==> src/rtl/uart_pkg.sv <==
// Line-level constants and receiver state encoding shared by the UART transmitter and receiver.
package uart_pkg;

  typedef enum logic [2:0] {
    IDLE  = 3'd0,
    START = 3'd1,
    DATA  = 3'd2,
    STOP  = 3'd3,
    BREAK = 3'd4
  } rx_state_t;

  localparam logic LINE_IDLE = 1'b1;
  localparam logic START_BIT = 1'b0;
  localparam logic STOP_BIT  = 1'b1;

endpackage

==> src/rtl/uart_rx_sync.sv <==
// Two-flop synchronizer for the asynchronous serial line; resets to the idle (high) level.
module uart_rx_sync
  import uart_pkg::*;
(
  input  logic clk,
  input  logic reset,
  input  logic din,
  output logic dout
);

  logic meta;

  always_ff @(posedge clk) begin
    if (reset) begin
      meta <= LINE_IDLE;
      dout <= LINE_IDLE;
    end else begin
      meta <= din;
      dout <= meta;
    end
  end

endmodule

==> src/rtl/assignment_9_uart_receiver.sv <==
// UART receiver: mid-bit sampling of a start/data/stop frame into a holding register
// with consumer handshake, framing-error and overrun pulses.
module assignment_9_uart_receiver
  import uart_pkg::*;
#(
  parameter int unsigned WORD_SIZE       = 8,
  parameter int unsigned SAMPLES_PER_BIT = 8
) (
  input  logic                 i_clk,
  input  logic                 i_reset,
  input  logic                 i_serial_in,
  input  logic                 i_read_data,
  output logic [WORD_SIZE-1:0] o_data_bus,
  output logic                 o_byte_rdy,
  output logic                 o_framing_error,
  output logic                 o_overrun,
  output logic                 o_busy
);

  localparam int unsigned N     = SAMPLES_PER_BIT;
  localparam int unsigned HALF  = N / 2;
  localparam int unsigned CNT_W = $clog2(N + 1);
  localparam int unsigned IDX_W = $clog2(WORD_SIZE + 1);

  logic                 s_in;
  rx_state_t            state, state_nxt;
  logic [CNT_W-1:0]     cnt, cnt_nxt;
  logic [IDX_W-1:0]     bit_idx, bit_idx_nxt;
  logic [WORD_SIZE-1:0] shift, shift_nxt;
  logic                 commit, commit_nxt;
  logic                 framing_nxt;

  uart_rx_sync u_sync (
    .clk   (i_clk),
    .reset (i_reset),
    .din   (i_serial_in),
    .dout  (s_in)
  );

  // Next-state, counters and shift register
  always_comb begin
    state_nxt   = state;
    cnt_nxt     = cnt;
    bit_idx_nxt = bit_idx;
    shift_nxt   = shift;
    commit_nxt  = 1'b0;
    framing_nxt = 1'b0;

    case (state)
      IDLE: begin
        if (s_in == START_BIT) begin
          state_nxt = START;
          cnt_nxt   = CNT_W'(1);
        end
      end
      START: begin
        cnt_nxt = cnt + CNT_W'(1);
        if (cnt == CNT_W'(HALF)) begin
          if (s_in == START_BIT) begin
            state_nxt   = DATA;
            cnt_nxt     = CNT_W'(1);
            bit_idx_nxt = '0;
          end else begin
            state_nxt = IDLE;
            cnt_nxt   = '0;
          end
        end
      end
      DATA: begin
        cnt_nxt = cnt + CNT_W'(1);
        if (cnt == CNT_W'(N)) begin
          // LSB-first: each new bit enters at the top and walks down
          shift_nxt   = (shift >> 1) | (WORD_SIZE'(s_in) << (WORD_SIZE - 1));
          cnt_nxt     = CNT_W'(1);
          bit_idx_nxt = bit_idx + IDX_W'(1);
          if (bit_idx == IDX_W'(WORD_SIZE - 1)) state_nxt = STOP;
        end
      end
      STOP: begin
        cnt_nxt = cnt + CNT_W'(1);
        if (cnt == CNT_W'(N)) begin
          cnt_nxt = '0;
          if (s_in == STOP_BIT) begin
            commit_nxt = 1'b1;
            state_nxt  = IDLE;
          end else begin
            framing_nxt = 1'b1;
            state_nxt   = BREAK;
          end
        end
      end
      BREAK: begin
        cnt_nxt = '0;
        if (s_in == LINE_IDLE) state_nxt = IDLE;
      end
      default: begin
        state_nxt = IDLE;
        cnt_nxt   = '0;
      end
    endcase
  end

  // State, outputs and holding register
  always_ff @(posedge i_clk) begin
    if (i_reset) begin
      state           <= IDLE;
      cnt             <= '0;
      bit_idx         <= '0;
      shift           <= '0;
      commit          <= 1'b0;
      o_data_bus      <= '0;
      o_byte_rdy      <= 1'b0;
      o_framing_error <= 1'b0;
      o_overrun       <= 1'b0;
      o_busy          <= 1'b0;
    end else begin
      state           <= state_nxt;
      cnt             <= cnt_nxt;
      bit_idx         <= bit_idx_nxt;
      shift           <= shift_nxt;
      commit          <= commit_nxt;
      o_framing_error <= framing_nxt;
      o_busy          <= (state_nxt != IDLE);
      // A commit takes priority over a same-cycle read
      if (commit) begin
        o_data_bus <= shift;
        o_byte_rdy <= 1'b1;
        o_overrun  <= o_byte_rdy && !i_read_data;
      end else begin
        o_overrun <= 1'b0;
        if (i_read_data) o_byte_rdy <= 1'b0;
      end
    end
  end

endmodule

==> config.mk <==
export PLATFORM = asap7
export DESIGN_NAME = assignment_9_uart_receiver
export DESIGN_NICKNAME = d
export VERILOG_FILES = /design/src/rtl/uart_pkg.sv /design/src/rtl/uart_rx_sync.sv /design/src/rtl/assignment_9_uart_receiver.sv
export SDC_FILE = /design/constraint.sdc
export NUM_CORES = 1
export LEC_CHECK = 0
export BUFFER_PORTS_ARGS = -buffer_cell BUFx3_ASAP7_75t_R
export CAP_MARGIN = 0
export CORE_AREA = 1.5 1.5 7.7 7.9
export CORNER = BC
export CTS_CLUSTER_DIAMETER = 8
export DETAILED_ROUTE_END_ITERATION = 7
export DIE_AREA = 0 0 9.2 9.4
export GPL_ROUTABILITY_DRIVEN = 0
export GPL_TIMING_DRIVEN = 0
export PLACE_DENSITY = 0.84
export SYNTH_ARGS = -nofsm -noshare
export SYNTH_HDL_FRONTEND = slang
export SYNTH_SLANG_ARGS = --single-unit
export TNS_END_PERCENT = 30
==> constraint.sdc <==
# times in ps, capacitances in fF
create_clock -name i_clk -period 385 [get_ports i_clk]
set_clock_uncertainty 20 [all_clocks]
set_input_delay 77 -clock i_clk [delete_from_list [all_inputs] [get_ports i_clk]]
set_output_delay 77 -clock i_clk [all_outputs]
set_load 2 [all_outputs]
==> summary.md, run 1 <==
| Metric | Value |
|---|---|
| Status | finished, final reports clean |
| RR Endpoint | bit_idx[2] |
| Hold Path End | u_sync.dout |
| Setup crit end kind | output port |
| Share of the synthesized area in the top cell type | 0.424 |
| IO buf count | 14 |
| Ranking of synthesized cells by area | DFFHQNx1, OA211x2, NAND2x1 |
| Fin. Hold Viols | 0 |
| Clk pin slew, worst setup/hold paths | roughly 24 ps |
| Crit start category | register |
| Crit path required time | ~290 ps |
| Hold path depth | 1 |
| Power Density | 9990 mW/mm2 |
| HP Start | u_sync.meta |
| Least-Margin Pin Slew | between 40 and 50 ps |
| Share of cells above drive strength 1 | 0.380 |
| CP max FO | 3 |
| Tot GR Track Use | 0.0583 |
| Fin. max-slew vios | 0 |
| M4 WL post-DR | approximately 34 um |
| First DRT Iteration DRCs | 42 |
| Final instance area | about 27 um2 |
| CTS Buffer Depth | 2 |
| Register area share after synthesis | 0.424 |
| Reg2Reg Depth | 5 |
| Global-route wire length before repair | roughly 660 um |
| R2R Setup Slk | 185 ps |
| Wirelength per Cell | 1.55 um |
| Leak | ~19 nW |
| Die Area | around 86 um2 |
| Antenna-violating nets left | 0 |
| Largest net degree at the start of global routing | 12 |
| Period utilization | 0.525 |
| Core area | ~38 um2 |
| Root buffer cell | BUFx2 |
| CTS Buf Count | 5 |
| Synth warn | 1 |
| Post-CTS Resized | 0 |
| Maximum clock rate | just under 5000 MHz |
| Max-cap violation count | 0 |
| VDD IR max | 4.38 mV |
| Number of hold buffers added after CTS | 0 |
| Routed vias/inst | about 6.2 |
| Wl on M2 | between 100 and 150 um |
| Clock sinks | 34 |
| Post-CTS setup buffer count | 0 |
| Worst setup margin | 183 ps |
| Vias in the first global route | about 1500 |
| Commonest cells after routing, fill and taps aside | DFFHQNx1, INVx1, OA211x2 |
| Mapped Cells | ~180 |
| Crit path kind | register to output port |
| Most common cell after layout, fill and taps aside | DFFHQNx1 |
| Gr ovfl total | 0 |
| Unrepaired setup endpoints after global routing | no |
| Mapped cell area | roughly 23 um2 |
| Crit-path cells | INVx1 > BUFx3 |
| Largest stage delay, worst path | 44 ps |
| Area after DPL | between 20 and 30 um2 |
| Unique masters post-synth | 33 |
| Slew HR | 0.853 |
| Final net count | 208 |
| Reg-to-Reg Start | state[2] |
| Die H | between 9 and 10 um |
| DRC violations left | 0 |
| M3 routed WL | 204 um |
| Crit path DAT | roughly 100 ps |
| Hold Crit Class | register to register |
| #FFs+latches synth | 34 |
| WP buf/inv | 2 |
| Die X | about 9 um |
| Net count after synthesis | 187 |
| Row cnt | 23 |
| Pre-CTS setup slack | about 160 ps |
| CTS tree | done |
| Final wirelength | approximately 390 um |
| First drt pass iteration count | 2 |
| Min Clock Period, post-route | ~200 ps |
| Area delta synth->final | 15.9% |
| I/O Pins | 16 |
| Initial Util | 0.612 |
| # setup viols final | 0 |
| Syn avg cell area | 0.128 um2 |
| Critical-path top delay cell | DFFHQNx1 |
| Ant diodes | 0 |
| DP Wirelength | ~290 um |
| Synth area leader | DFFHQNx1 |
| Vias | ~1600 |
| WHS | 12.7 ps |
| Setup TNS | 0 ps |
| H-tree levels | 2 |
| CP top delay family | flip-flops |
| Later-pin clock latency in the skew report | 38 ps |
==> metal layers <==
layer | share of wire | global-route usage
M7 | 0 | 0
M6 | 0 | 0
M5 | 0.018 | 0.0162
M4 | 0.088 | 0.0217
M3 | 0.53 | 0.128
M2 | 0.37 | 0.115
==> how the worst max path moves through the flow <==
| stage | start | to | slack, ps | cells after the start |
|---|---|---|---|---|
| after floorplan | i_reset | o_busy | 168 | 6 |
| after global placement | i_reset | o_busy | 161 | 6 |
| after detailed placement | i_reset | o_busy | 160 | 6 |
| after CTS | o_data_bus[0] | o_data_bus[0] | 182 | 2 |
| after global routing | o_data_bus[1] | o_data_bus[1] | 178 | 2 |
| final | o_byte_rdy | o_byte_rdy | 183 | 2 |
==> cell type report <==
class	instances	area, um2
well taps	46	1.34
clock buffers	8	1.15
multi-input cells	102	10.6
plain buffers	14	1.36
inverters	33	1.49
repair buffers	14	1.22
flip-flops and latches	34	9.91
fillers	205	11.1
==> report_power, final <==
part	leakage, nW	internal [W]	switching [W]	total [W]
Clock	0.989	0.0000755	0.0000462	0.000122
Sequential	5.54	0.000133	0.000000782	0.000134
Combinational	12.3	0.00000721	0.00000768	0.0000149
Total	18.8	0.000216	0.0000547	0.000271
==> registers in the layout (all words and copies together) (netlist names), 3 cells and up <==
register	count
shift	8
bit_idx	4
state	3
cnt	4
o_data_bus	8
==> synthesized netlist by cell type <==
library cell / n
INVx2: 3
AO22x1: 1
BUFx6f: 4
OR5x1: 1
AND4x1: 4
AO221x2: 1
OR3x1: 5
AOI211x1: 1
XOR2x2: 1
AND4x2: 1
AND3x4: 1
OR4x2: 1
NAND2x2: 1
AOI21x1: 2
AO32x1: 1
AND3x1: 4
OR2x2: 1
OA21x2: 3
INVx1: 30
BUFx2: 7
AO22x2: 1
OR4x1: 3
NOR2x1: 6
AO21x1: 13
BUFx3: 3
AND2x2: 2
OR3x2: 2
NAND2x1: 18
XNOR2x2: 1
DFFHQNx1: 34
AND5x1: 2
OA211x2: 23
OAI21x1: 2
==> cells by family after synthesis <==
logic type | count (synthesis) | synth area share
AOI/OAI and AO/OA | 48 | 0.227
xor gates and xnor gates | 2 | 0.0137
buffers and inverters | 47 | 0.121
DFF | 34 | 0.424
and+or+nand+nor | 52 | 0.214
==> stage by stage <==
step           total power, W  instances   util
3_5_place_dp         0.000154        243  0.679
4_1_cts              0.000272        251  0.709
3_3_place_gp         0.000154        243  0.679
5_1_grt              0.000277        251  0.709
2_1_floorplan        0.000152        183      -
6_report             0.000271        251  0.709
No activity file was read; power rests on OpenSTA's default activity.
==> run 2, diff against run 1 <==
- CORE_AREA: 1.5 1.5 7.7 7.9 -> 1.5 1.5 8.3 8.5
- DIE_AREA: 0 0 9.2 9.4 -> 0 0 9.8 10
- PLACE_DENSITY: 0.84 -> 0.75
- clock period: 385 -> 175 ps (I/O delays scaled with it)
==> summary.md, run 2 (synthesis gave the netlist of run 1 again) <==
| Metric | Value |
|---|---|
| Core area | 45.6 um2 |
| Share of cells above drive strength 1 | 0.471 |
| Period utilization | 1.06 |
| IO buf count | 14 |
| Global-route wire length before repair | around 700 um |
| Crit-path cells | INVx2 > AND4x2 > AO22x2 > AND5x1 > AO221x2 |
| Unrepaired setup endpoints after global routing | yes |
| Setup TNS | -40.8 ps |
| Min Clock Period, post-route | approximately 190 ps |
| Final net count | 230 |
| Root buffer cell | BUFx2 |
| Commonest cells after routing, fill and taps aside | DFFHQNx1, INVx1, BUFx3 |
| M3 routed WL | between 200 and 250 um |
| First drt pass iteration count | 3 |
| Largest regs | o_data_bus x8, shift x8 |
| Maximum clock rate | about 5400 MHz |
| Vias | between 1500 and 2000 |
| VDD IR max | around 4.0 mV |
| RR Endpoint | bit_idx[2] |
| Slew HR | 0.879 |
| WP buf/inv | 1 |
| Routed vias/inst | roughly 6.2 |
| Tot GR Track Use | 0.0547 |
| Wl on M2 | about 160 um |
| Leak | around 21 nW |
| Wirelength per Cell | 1.51 um |
| Hold Path End | cnt[1] |
| Row cnt | 25 |
| Status | finished, violations left |
| R2R Setup Slk | -10 ps |
| Fin. max-slew vios | 0 |
| Hold Crit Class | primary input to register |
| Crit path kind | register to register |
| DP Wirelength | slightly below 300 um |
| Least-Margin Pin Slew | 38.7 ps |
| H-tree levels | 2 |
| I/O Pins | 16 |
| CP max FO | 5 |
| Die X | 9.80 um |
| Clock sinks | 34 |
| Reg-to-Reg Start | cnt[2] |
| # setup viols final | 12 |
| Gr ovfl total | 0 |
| Crit path launch | cnt[2] |
| Antenna-violating nets left | 0 |
| Fin util | 0.640 |
| CP top delay family | simple AND/OR/NAND/NOR gates |
| Critical-path top delay cell | DFFHQNx2 |
| Failing checks | setup timing |
| Largest net degree at the start of global routing | 11 |
| First DRT Iteration DRCs | between 50 and 60 |
| Most common cell after layout, fill and taps aside | DFFHQNx1 |
| DRC violations left | 0 |
| Crit path required time | ~190 ps |
| Final Total Pwr | approximately 0.00053 W |
| Ant diodes | 0 |
| Power Density | approximately 18000 mW/mm2 |
| CTS Buffer Depth | 2 |
| Vias in the first global route | roughly 1600 |
| M4 WL post-DR | between 20 and 30 um |
| Area after DPL | between 20 and 30 um2 |
| Initial Util | 0.514 |
| Area delta synth->final | 24.7% |
| Crit path DAT | slightly below 200 ps |
| Worst setup margin | -10.3 ps |
| CTS tree | done |
| Fin. Hold Viols | 0 |
| Die Area | ~98 um2 |
| Setup crit end kind | register |
| Hold path depth | 3 |
| Largest stage delay, worst path | around 52 ps |
| HP Start | i_reset |
| Crit start category | register |
| Final instance area | between 20 and 30 um2 |
| Final wirelength | roughly 420 um |
| Later-pin clock latency in the skew report | ~38 ps |
| Die H | roughly 10 um |
| Max-cap violation count | 0 |
| CTS Buf Count | 5 |
| Clk pin slew, worst setup/hold paths | approximately 24 ps |
| Reg2Reg Depth | 5 |
| Top Metal Used | M5 |
[run 2: worst max path at each step]
stage | to | slack (ps) | depth (start not counted)
detailed placement | bit_idx[2] | -28 | 5
CTS | bit_idx[2] | -11 | 5
floorplan | bit_idx[2] | -18 | 5
global route | bit_idx[2] | -14 | 5
finish | bit_idx[2] | -10 | 5
global placement | bit_idx[2] | -24 | 5
[run 2: per-layer routing]
metal / vias up / GRT usage
M1: 704 / -
M2: 929 / 0.108
M3: 86 / 0.121
M4: 9 / 0.0188
M5: 0 / 0.0138
M6: 0 / 0
M7: - / 0
[run 2: per-stage QoR]
step / setup WS [ps] / instances / hold WS, ps
2_1_floorplan: -17.8 / 183 / 10.4
3_3_place_gp: -24.1 / 247 / 10.7
3_5_place_dp: -27.6 / 247 / 11.4
4_1_cts: -11.1 / 274 / 0.103
5_1_grt: -13.7 / 277 / 2.47
6_report: -10.3 / 277 / 3.25
[run 2: area by class of cell]
cell class,instances,area [um2]
Sequential cell,34,9.94
Buffer,13,1.43
Multi-Input combinational cell,102,10.7
Inverter,33,1.53
Timing Repair Buffer,37,3.30
Fill cell,216,16.4
Clock buffer,8,0.787
Tap cell,50,1.46
[run 2: timing repair]
action,4_1_cts,5_1_grt
hold endpoints to repair,4,1
pin swaps,12,8
setup buffers,13,3
hold buffers,5,1
gates resized for setup,11,4
gates cloned,1,0
setup endpoints to repair,15,15
[run 2: worst register-to-register path, stage by stage (launching register included)]
cell and delay (ps):
DFFHQNx2 52, INVx2 12, AND4x2 28, AO22x2 21
AND5x1 28, AO221x2 17
[run 2: where the power goes]
part | leakage [nW] | internal [W] | switching (W)
sequential | 5.61 | 0.000294 | 0.00000145
clock | 0.576 | 0.0000978 | 0.000100
combinational | 15.2 | 0.0000214 | 0.0000194
total | 21.4 | 0.000413 | 0.000121
